--- config.mk ---
export PLATFORM = asap7
export DESIGN_NAME = die_roll_ctrl_flat
export DESIGN_NICKNAME = d
export VERILOG_FILES = /design/src/rtl/die_roll_if.sv /design/src/rtl/die_roll_ctrl.sv /design/src/flat_wrapper.sv
export SDC_FILE = /design/constraint.sdc
export NUM_CORES = 1
export LEC_CHECK = 0
export ABC_AREA = 1
export BUFFER_PORTS_ARGS = -buffer_cell BUFx2_ASAP7_75t_R
export CAP_MARGIN = 20
export CELL_PAD_IN_SITES_DETAIL_PLACEMENT = 1
export CELL_PAD_IN_SITES_GLOBAL_PLACEMENT = 1
export CORE_UTILIZATION = 46
export CORNER = TC
export DETAILED_ROUTE_END_ITERATION = 10
export PLACE_DENSITY = 0.88
export SLEW_MARGIN = 10
export SYNTH_ARGS = -nofsm -noshare
export SYNTH_HDL_FRONTEND = slang
export SYNTH_SLANG_ARGS = --single-unit
--- constraint.sdc ---
# times in ps, capacitances in fF
create_clock -name clk -period 330 [get_ports clk]
set_input_delay 16.5 -clock clk [delete_from_list [all_inputs] [get_ports clk]]
set_output_delay 16.5 -clock clk [all_outputs]
set_load 2 [all_outputs]
--- src/rtl/die_roll_if.sv ---
// Roll controller bus: switch and LFSR byte in, face and status flags out.
// master = stimulus side (switch/LFSR), slave = die_roll_ctrl.
interface die_roll_if;
    logic       sw_raw;
    logic [7:0] rand_in;
    logic [2:0] face;
    logic       face_valid;
    logic       rolling;
    logic       roll_done;

    modport master (output sw_raw, rand_in, input face, face_valid, rolling, roll_done);
    modport slave  (input sw_raw, rand_in, output face, face_valid, rolling, roll_done);
endinterface

--- src/rtl/die_roll_ctrl.sv ---
// Die roll front-end: switch sync/debounce, timed spin, rejection-sampled face 1..6.
// Optional macro ROLL_ANIM_EN: tumbling face display during SPIN.
module die_roll_ctrl #(
    parameter int DEBOUNCE_CYCLES = 16,
    parameter int SPIN_CYCLES     = 64,
    parameter int SETTLE_TRIES    = 8
) (
    input  logic        clk,
    input  logic        rst_n,
    die_roll_if.slave   bus
);
    localparam int DW = $clog2(DEBOUNCE_CYCLES + 1);
    localparam int SW = $clog2(SPIN_CYCLES + 1);
    localparam int TW = 4;

    typedef enum logic [1:0] {IDLE, SPIN, SETTLE, HOLD} state_t;

    state_t        state, state_d;
    logic          sync1, sw_s, sw_db, sw_db_q;
    logic [DW-1:0] db_cnt;
    logic [SW-1:0] spin_cnt, spin_d;
    logic [TW-1:0] try_cnt, try_d;
    logic [2:0]    face_q, face_d;
    logic          done_q, done_d;

    logic [2:0] cand, fallback;
    logic       accept, db_rise;

    assign cand     = bus.rand_in[2:0];
    assign accept   = (cand != 3'd0) && (cand != 3'd7);
    assign fallback = 3'(bus.rand_in % 8'd6) + 3'd1;
    assign db_rise  = sw_db & ~sw_db_q;

    // Synchroniser and debounce; sw_db only moves after DEBOUNCE_CYCLES stable mismatches.
    always_ff @(posedge clk) begin
        if (!rst_n) begin
            sync1   <= 1'b0;
            sw_s    <= 1'b0;
            sw_db   <= 1'b0;
            sw_db_q <= 1'b0;
            db_cnt  <= '0;
        end else begin
            sync1   <= bus.sw_raw;
            sw_s    <= sync1;
            sw_db_q <= sw_db;
            if (sw_s != sw_db) begin
                if (db_cnt == DW'(DEBOUNCE_CYCLES - 1)) begin
                    sw_db  <= sw_s;
                    db_cnt <= '0;
                end else begin
                    db_cnt <= db_cnt + DW'(1);
                end
            end else begin
                db_cnt <= '0;
            end
        end
    end

    always_ff @(posedge clk) begin
        if (!rst_n) begin
            state    <= IDLE;
            spin_cnt <= '0;
            try_cnt  <= '0;
            face_q   <= '0;
            done_q   <= 1'b0;
        end else begin
            state    <= state_d;
            spin_cnt <= spin_d;
            try_cnt  <= try_d;
            face_q   <= face_d;
            done_q   <= done_d;
        end
    end

    // Switch release is checked first so it wins over spin expiry and settle accept.
    always_comb begin
        state_d = state;
        spin_d  = spin_cnt;
        try_d   = try_cnt;
        face_d  = face_q;
        done_d  = 1'b0;
        case (state)
            IDLE: begin
                face_d = '0;
                if (db_rise) begin
                    state_d = SPIN;
                    spin_d  = SW'(SPIN_CYCLES - 1);
                end
            end
            SPIN: begin
                if (!sw_db) begin
                    state_d = IDLE;
                    face_d  = '0;
                end else begin
`ifdef ROLL_ANIM_EN
                    if (accept) face_d = cand;
`else
                    face_d = '0;
`endif
                    if (spin_cnt == '0) begin
                        state_d = SETTLE;
                        try_d   = '0;
                    end else begin
                        spin_d = spin_cnt - SW'(1);
                    end
                end
            end
            SETTLE: begin
                if (!sw_db) begin
                    state_d = IDLE;
                    face_d  = '0;
                end else if (accept) begin
                    state_d = HOLD;
                    face_d  = cand;
                    done_d  = 1'b1;
                end else if (try_cnt == TW'(SETTLE_TRIES - 1)) begin
                    state_d = HOLD;
                    face_d  = fallback;
                    done_d  = 1'b1;
                end else begin
                    try_d = try_cnt + TW'(1);
                end
            end
            HOLD: begin
                if (!sw_db) begin
                    state_d = IDLE;
                    face_d  = '0;
                end
            end
            default: state_d = IDLE;
        endcase
    end

    assign bus.face       = face_q;
    assign bus.face_valid = (state == HOLD);
    assign bus.rolling    = (state == SPIN) || (state == SETTLE);
    assign bus.roll_done  = done_q;
endmodule
--- src/flat_wrapper.sv ---
// flat-port wrapper written by rule: the top's interface ports become plain ports
module die_roll_ctrl_flat 
#(
    parameter int DEBOUNCE_CYCLES = 16,
    parameter int SPIN_CYCLES     = 64,
    parameter int SETTLE_TRIES    = 8
)
  (clk, rst_n, bus_sw_raw, bus_rand_in, bus_face, bus_face_valid, bus_rolling, bus_roll_done);
  die_roll_if bus_i ();
  input  logic clk;
  input  logic rst_n;
  input wire logic [$bits(bus_i.sw_raw)-1:0] bus_sw_raw;
  input wire logic [$bits(bus_i.rand_in)-1:0] bus_rand_in;
  output wire logic [$bits(bus_i.face)-1:0] bus_face;
  output wire logic [$bits(bus_i.face_valid)-1:0] bus_face_valid;
  output wire logic [$bits(bus_i.rolling)-1:0] bus_rolling;
  output wire logic [$bits(bus_i.roll_done)-1:0] bus_roll_done;
  assign bus_i.sw_raw = bus_sw_raw;
  assign bus_i.rand_in = bus_rand_in;
  assign bus_face = bus_i.face;
  assign bus_face_valid = bus_i.face_valid;
  assign bus_rolling = bus_i.rolling;
  assign bus_roll_done = bus_i.roll_done;
  die_roll_ctrl #(.DEBOUNCE_CYCLES(DEBOUNCE_CYCLES), .SPIN_CYCLES(SPIN_CYCLES), .SETTLE_TRIES(SETTLE_TRIES)) u_core (.clk(clk), .rst_n(rst_n), .bus(bus_i));
endmodule
# Word-level counts from Yosys, hierarchy flattened

Index checks and enable logic that the tools add are counted.

Register bits after elaboration: 26
Input port bits: 11
Logic and storage cells: 76
Output and inout port bits: 6

Divide/modulo/power cells: 1
Eq/ne operators: 17
Reduce and logical (&&, ||, !) cells: 15
Bitwise gates (word level): 4
Add/sub/neg operators: 4
Mux-type cells: 25

Operator list:

| kind                | count |
|---|---|
| $mux 7              | 3 |
| $mux 4              | 5 |
| $mux 2              | 7 |
| $pmux 7 s2          | 1 |
| $mux 3              | 4 |
| $pmux 3 s3          | 1 |
| $mod 8x3->8 const B | 1 |
| $ne 2x1->1 const B  | 4 |
| $ne 2x2->1 const B  | 4 |
| $pmux 2 s4          | 1 |
| $pmux 4 s2          | 1 |
| $reduce_and 4->1    | 2 |
| $logic_not 7->1     | 1 |
| $sub 7x1->7 const B | 1 |
| $ne 3x3->1 const B  | 2 |
| $reduce_and 6->1    | 1 |
| $add 5x1->5 const B | 1 |
| $eq 5x4->1 const B  | 1 |
| $add 4x1->4 const B | 1 |
| $eq 2x2->1 const B  | 2 |
| $eq 4x3->1 const B  | 1 |
| $ne 4x4->1 const B  | 1 |
| $reduce_and 2->1    | 2 |
| $reduce_bool 2->1   | 2 |
| 13 further kinds    | 16 |

# Logic depth before layout (Yosys ltp)

Gate-level depths: netlist of the first run.

Depth after elaboration: 6
Gate-level depth with buffers: 13
Gate-level depth less buffers: 12

# Worst setup path before layout of the first run

OpenSTA, ideal clock, no wires.

Path kind: register to register
From: reg u_core.spin_cnt[1]
To: reg u_core.state[0]
Path buffers: 0
Library setup time: 17.5 ps
Arrival time: 267.2 ps
Data required time: 312.5 ps
Stages on the path, launching flop included: 11
Slack: 45.3 ps
Period minus slack after synthesis: 284.7 ps
Cell sequence: DFFHQNx1 AND3x4 AND3x2 NAND2x1 NOR2x1 AOI21x1 AND2x4 NOR2x2 NAND2x1 AOI21x1 OA21x2

Cells in the longest elaborated chain, start to end: 3

Ends and longest elaborated chain:

| what                              | line                 | text |
|---|---|---|
| start: declaration                | die_roll_ctrl.sv:21  | `logic [SW-1:0] spin_cnt, spin_d;` |
| start signal: assignment          | die_roll_ctrl.sv:68  | `spin_cnt <= spin_d;` |
| $logic_not 7->1                   | die_roll_ctrl.sv:100 | `if (spin_cnt == '0) begin` |
| $ne 3x3->1 (no source line)       | n/a                  |  |
| $reduce_and 4->1 (no source line) | n/a                  |  |
| end signal: assignment            | die_roll_ctrl.sv:67  | `state <= state_d;` |
| end: declaration                  | die_roll_ctrl.sv:18  | `state_t state, state_d;` |

Every way passes these cells.
A chain may end at the register's enable or synchronous reset.

# Final worst setup path of the first run

Same ends and word-level chain as after synthesis.

==> flow_metrics.py, run 1 <==
metrics = {
    "run_status": {
        "status": "finished, final reports clean",
    },
    "floorplanning": {
        "start_util_pct": 47.9,
        "io_pins": 17,
        "core_area_sq_um": 50.4,
        "dieWidth_um": 9.25,
        "rows": 26,
        "die_h_um": 9.25,
        "dieArea_sq_um": 85.5,
    },
    "worst_setup_path": {
        "crit_path_start": "u_core.spin_cnt[1]",
        "arrival_ps": 348,
        "required_ps": 375,
        "end_kind": "flip-flop",
        "critical_path.max_stage_delay_ps": 75,
        "cp_slowest_cell": "DFFHQNx1",
        "worstPathMaxFanout": 7,
        "crit_buf_inv": 0,
        "worst-setup-path-type": "reg2reg",
        "path_delay_family": "simple AND/OR/NAND/NOR gates",
        "start_kind": "flip-flop",
        "cp_cell_sequence": "AND3x4 > AND3x2 > NAND2x1 > NOR2x1 > AOI21x1 > AND2x4 > NOR2x2 > NAND2x1 > AOI21x1 > OA21x2",
        "reg2reg_from": "u_core.spin_cnt[1]",
    },
    "clock_network": {
        "cts_setup_buffers": 0,
        "root_buffer": "BUFx2",
        "cts_buffer_depth": 2,
        "numClockSinks": 26,
        "h-tree-depth": 1,
        "clock_latency_ps": 51,
        "clk_pin_slew_ps": 45,
        "cts_tree": "built",
        "post_cts_resized": 0,
        "cts_buffers": 3,
        "cts_hold_buf": 4,
    },
    "place": {
        "place_congestion": 0.546,
        "dpl_worst_slack_ps": 30.5,
        "numPortBuffers": 16,
        "post-place-cells": 265,
        "hpwl_um": 316,
    },
    "power": {
        "powerDensity_nw_per_um2": 6400,
        "irDropWorstVdd_v": 0.00180,
        "p_leak_uw": 0.0238,
        "sw_frac_of_total_pct": 29.2,
        "combPwrFrac_pct": 20.4,
        "p_int_uw": 122,
        "power_frac_seq_pct": 54.7,
        "switching_power_uw": 50.5,
        "p_clk_share_pct": 24.9,
    },
    "sta": {
        "final-setup-viol-count": 0,
        "hold_violations": 0,
        "drv_slew": 0,
        "min_period_ps": 303,
        "fin_tns_setup_ps": 0,
        "fin_ws_ps": 27.0,
        "rsz0062_at_grt": "false",
        "fin_crit_sh_pct": 91.8,
        "finalClockSkew_ps": 5.36,
        "fmax_ghz": 3.30,
        "max-slew-margin-rel_pct": 78.9,
        "worstMarginPinSlew_ps": 67.4,
    },
    "yosys": {
        "synthFlopType": "DFFHQNx1",
        "ys_seq_area_share_pct": 31.4,
        "synth-xor-area-share_pct": 2.71,
        "yosysTopAreaCell": "DFFHQNx1",
        "syn_avg_cell_area_sq_um": 0.121,
        "synth_nets": 210,
        "yosysWarnings": 1,
        "synth_top_area_share_pct": 31.4,
        "synthCells": 199,
        "synthTopCellsByArea": "DFFHQNx1, AOI21x1, NAND2x1",
        "synth_area_sq_um": 24.2,
        "ys_ff_latch": 26,
        "synthSimpleGateAreaFrac_pct": 28.6,
        "async_reset_ff_share_pct": 0,
        "synth_comb_area_leader": "simple AND/OR/NAND/NOR gates",
        "synthDistinctLibCells": 32,
        "synth_compound_area_share_pct": 27.2,
        "synthAdderAreaFrac_pct": 0,
    },
    "finish": {
        "multiInputGateArea_sq_um": 14.2,
        "syn_to_final_growth_pct": 11.6,
        "n_antenna_cell": 0,
        "mostFrequentLayoutCell": "INVx1",
        "nets": 233,
        "fin_cells": 273,
        "drive_gt1_share_pct": 31.7,
        "final_cell_mix": "INVx1, DFFHQNx1, BUFx2",
        "seqCellArea_sq_um": 7.58,
        "nFillCells": 381,
    },
    "job": {
        "cap_violations": 0,
    },
    "global_routing": {
        "first_global_vias": 1626,
        "grt_pass1_wl_um": 669,
        "grt_max_degree": 15,
        "track_usage_pct": 5.83,
        "overflow": 0,
    },
    "routing": {
        "wl_um": 373,
        "vias": 1552,
        "route.m3.wl_um": 194,
        "first_pass_iters": 3,
        "antenna_left": 0,
        "drcViolationCount": 0,
        "dr.first_iter.drc_count": 14,
        "m4_length_um": 15,
        "viasPerCell": 5.68,
        "wl_per_cell_um": 1.37,
        "m2_length_um": 156,
    },
    "worst_hold_path": {
        "min_from": "bus_rand_in[0]",
        "hp-class": "in2reg",
    },
}
==> registers in the layout (all words and copies together) (netlist names), 2 cells and up <==
name and count:
u_core.state 2, u_core.try_cnt 4, u_core.db_cnt 5, u_core.spin_cnt 7
u_core.bus.face 3
==> synth_stat cells, types with 3 or more instances <==
library cell / number
DFFHQNx1: 26
INVx1: 27
AND3x1: 9
OR3x1: 3
AOI21x1: 20
OA211x2: 5
NOR2x1: 18
AO21x1: 13
OAI21x1: 9
INVx2: 3
AND2x2: 12
NAND2x1: 20
OA21x2: 9
==> final timing paths <==
| check | to | slack (ps) | depth (start not counted) |
|---|---|---|---|
| max reg2reg | u_core.state[0] | 27 | 10 |
| max | u_core.state[0] | 27 | 10 |
| min | u_core.bus.face[0] | 3 | 4 |
| min reg2reg | u_core.sw_s | 49 | 1 |
==> final cells by class <==
type	count	area share, %
Multi-Input combinational cell	134	52.5
Clock buffer	4	1.24
Inverter	34	6.21
Timing Repair Buffer	23	6.37
Sequential cell	26	28.1
Tap cell	52	5.62
==> power groups by stage <==
stage	clock network [uW]	logic (uW)	registers, uW
CTS	43.5	35.6	94.4
global route	45.6	37.2	94.5
detailed placement	0	34.8	98.8
floorplan	0	31.2	98.0
global placement	0	34.4	98.8
finish	43.0	35.2	94.4
==> per-stage QoR <==
step | cell area [sq um] | utilization (%) | hold WS (ps) | total power [uW]
3_3_place_gp | 26.4 | 52.3 | 40.0 | 133
2_1_floorplan | 24.2 | - | 19.1 | 129
4_1_cts | 27.0 | 53.5 | 2.99 | 174
3_5_place_dp | 26.4 | 52.3 | 40.1 | 134
5_1_grt | 27.0 | 53.5 | 2.91 | 177
6_report | 27.0 | 53.5 | 2.89 | 173
==> layer usage <==
metal	vias up	GRT usage (%)	part of all wire, %
M7	-	0	0
M6	0	0	0
M1	684	-	-
M4	9	1.94	4.0
M5	0	1.28	1.9
M3	34	12.7	52
M2	825	12.1	42
==> cells by family (layout without fill, tap and decap cells) <==
kind of cell | count (synthesis) | count (layout)
XOR/XNOR | 4 | 4
flip-flops | 26 | 26
AO/OA/AOI/OAI | 59 | 59
buffers and inverters | 39 | 61
AND/OR/NAND/NOR | 71 | 71
==> tightest hold or removal path: stages <==
cell     delay [ps]
BUFx2            19
AOI21x1          11
OR3x1            17
AOI21x1          10
(Power assumes the default switching activity.)
==> run 2, diff against run 1 <==
--- a/config.mk
+++ b/config.mk
@@ -7,13 +7,13 @@
 export LEC_CHECK = 0
 export ABC_AREA = 1
 export BUFFER_PORTS_ARGS = -buffer_cell BUFx2_ASAP7_75t_R
-export CAP_MARGIN = 20
+export CAP_MARGIN = 10
 export CELL_PAD_IN_SITES_DETAIL_PLACEMENT = 1
 export CELL_PAD_IN_SITES_GLOBAL_PLACEMENT = 1
-export CORE_UTILIZATION = 46
+export CORE_UTILIZATION = 40
 export CORNER = TC
 export DETAILED_ROUTE_END_ITERATION = 10
-export PLACE_DENSITY = 0.88
+export PLACE_DENSITY_LB_ADDON = 0.05
 export SLEW_MARGIN = 10
 export SYNTH_ARGS = -nofsm -noshare
 export SYNTH_HDL_FRONTEND = slang
==> run 2 against run 1 <==
Clock skew is 0.38 ps lower; power is 1.4% lower; hold slack better by 0.87 ps; first-iteration DRC count is 50% lower; final cell count is 1.5% higher; non-clock buffer count stayed put; register-to-register slack worse by 3 ps; combinational power hardly changed; cell area is 0.22% higher; via count is 3.4% higher; global-route usage is 0.17 points lower; largest power group unchanged.
==> flow_metrics.py, run 2 (same netlist as run 1, synthesis figures left out) <==
metrics = {
    "floorplanning": {
        "die_h_um": 9.77,
        "dieWidth_um": 9.77,
        "rows": 28,
        "start_util_pct": 41.4,
        "core_area_sq_um": 58.4,
        "dieArea_sq_um": 95.5,
        "io_pins": 17,
    },
    "worst_setup_path": {
        "reg2reg_from": "u_core.spin_cnt[1]",
        "crit_buf_inv": 0,
        "end_kind": "flip-flop",
        "rrSetupSlack_ps": 24,
        "arrival_ps": 352,
        "ff2ff_path_depth": 10,
        "cp_cell_sequence": "AND3x4 > AND3x2 > NAND2x1 > NOR2x1 > AOI21x1 > AND2x4 > NOR2x2 > NAND2x1 > AOI21x1 > OA21x2",
        "crit_path_start": "u_core.spin_cnt[1]",
        "path_delay_family": "simple AND/OR/NAND/NOR gates",
        "start_kind": "flip-flop",
        "r2r_end": "u_core.state[0]",
        "cp.depth": 10,
        "worst-setup-path-type": "reg2reg",
        "required_ps": 376,
        "critical_path.max_stage_delay_ps": 75,
        "worstPathMaxFanout": 7,
        "cp_slowest_cell": "DFFHQNx1",
        "setup.worst_path.end": "u_core.state[0]",
    },
    "finish": {
        "post-route-util_pct": 46.3,
        "mostFrequentLayoutCell": "INVx1",
        "nFillCells": 408,
        "drive_gt1_share_pct": 31.7,
        "final_cell_mix": "INVx1, DFFHQNx1, BUFx2",
        "n_antenna_cell": 0,
        "largest_register_ffs": 7,
        "syn_to_final_growth_pct": 11.9,
        "regMostFlops": "u_core.spin_cnt",
        "nets": 233,
        "reg.largest.list": "u_core.spin_cnt (7), u_core.db_cnt (5), u_core.try_cnt (4)",
        "finalInstanceArea_sq_um": 27.0,
    },
    "power": {
        "p_clk_share_pct": 23.7,
        "p_int_uw": 118,
        "sw_frac_of_total_pct": 30.8,
        "p_leak_uw": 0.0236,
        "power_frac_seq_pct": 55.5,
        "irDropWorstVdd_v": 0.00121,
        "combPwrFrac_pct": 20.7,
        "powerDensity_nw_per_um2": 6290,
        "switching_power_uw": 52.4,
    },
    "routing": {
        "first_pass_iters": 3,
        "dr.first_iter.drc_count": 7,
        "wl_per_cell_um": 1.47,
        "viasPerCell": 5.79,
        "vias": 1604,
        "wl_um": 406,
        "antenna_left": 0,
        "drcViolationCount": 0,
    },
    "global_routing": {
        "track_usage_pct": 5.65,
        "grt_max_degree": 16,
        "grt_pass1_wl_um": 713,
        "overflow": 0,
        "first_global_vias": 1688,
    },
    "worst_hold_path": {
        "hp-class": "in2reg",
    },
    "sta": {
        "max-slew-margin-rel_pct": 70.5,
        "min_period_ps": 306,
        "drv_slew": 0,
        "fin_tns_setup_ps": 0,
        "final-setup-viol-count": 0,
        "hold_violations": 0,
        "worstMarginPinSlew_ps": 94.4,
        "hold_ws_ps": 3.76,
        "fin_crit_sh_pct": 92.8,
        "fmax_ghz": 3.26,
        "rsz0062_at_grt": "false",
        "finalClockSkew_ps": 4.98,
    },
    "place": {
        "hpwl_um": 335,
        "numPortBuffers": 16,
        "dpl_cell_area_sq_um": 26.4,
        "place_congestion": 0.546,
    },
    "clock_network": {
        "cts_tree": "built",
        "root_buffer": "BUFx2",
        "numClockSinks": 26,
        "h-tree-depth": 1,
        "cts_buffers": 3,
        "cts_buffer_depth": 2,
        "post_cts_resized": 0,
        "clk_pin_slew_ps": 46,
        "cts_setup_buffers": 0,
        "clock_latency_ps": 52,
    },
    "run_status": {
        "status": "finished, final reports clean",
    },
    "job": {
        "cap_violations": 0,
    },
}
-- run 2: cell count changes in the layout (fill, tap and decap cells not counted), sizes merged --
cell | before | now
INV | 34 | 35
BUF | 27 | 26
-- run 2: how the worst min path moves through the flow --
| stage | startpoint | slack, ps | endpoint | cells past startpoint |
|---|---|---|---|---|
| finish | rst_n | 4 | u_core.try_cnt[0] | 3 |
| global route | rst_n | 2 | u_core.spin_cnt[2] | 3 |
| CTS | rst_n | 2 | u_core.try_cnt[0] | 3 |
| detailed placement | bus_sw_raw | 41 | u_core.sync1 | 2 |
| global placement | bus_sw_raw | 39 | u_core.sync1 | 2 |
| floorplan | rst_n | 19 | u_core.try_cnt[0] | 1 |
-- run 2: cell type report --
cell class	count	area, sq um	area share, %
tap	56	1.63	6.04
clock buffer	3	0.219	0.809
inverter	34	1.68	6.20
timing repair buffer	23	1.71	6.31
sequential	26	7.58	28.0
multi-input combinational	134	14.2	52.3
clock inverter	1	0.0729	0.270
-- run 2: power groups by stage --
stage                     logic [uW]  registers [uW]  clock network (uW)
after floorplan                 31.2            98.0                   0
after global placement          34.0            98.8                   0
after detailed placement        34.7            98.8                   0
after CTS                       35.7            94.5                41.4
after global routing            37.4            94.6                44.1
final                           35.3            94.5                40.4
-- run 2: per-layer routing --
layer  GRT usage, %  up-vias  wire (um)
M7                0        -          0
M6                0        0          0
M5             2.45        0         16
M4             1.09       12         12
M3             12.6       37        214
M2             11.1      872        162
M1                -      683          -
-- run 2: worst min-delay path: cells and delay by family --
kind | cells | cell delay, ps
buf+inv | 2 | 41
simple gates | 1 | 20
-- run 2: timing repair --
action | in CTS | in global routing
hold endpoints to repair | 6 | 0
endpoints found under the setup margin | 0 | 0
hold buffers | 5 | 0
-- run 2: metrics by stage --
step,setup slack (ps),std cells,total power [uW]
after global placement,31.9,268,133
after CTS,24.8,277,172
after detailed placement,25.4,268,134
after floorplan,45.3,199,129
final,23.7,277,170
after global routing,10.6,277,176
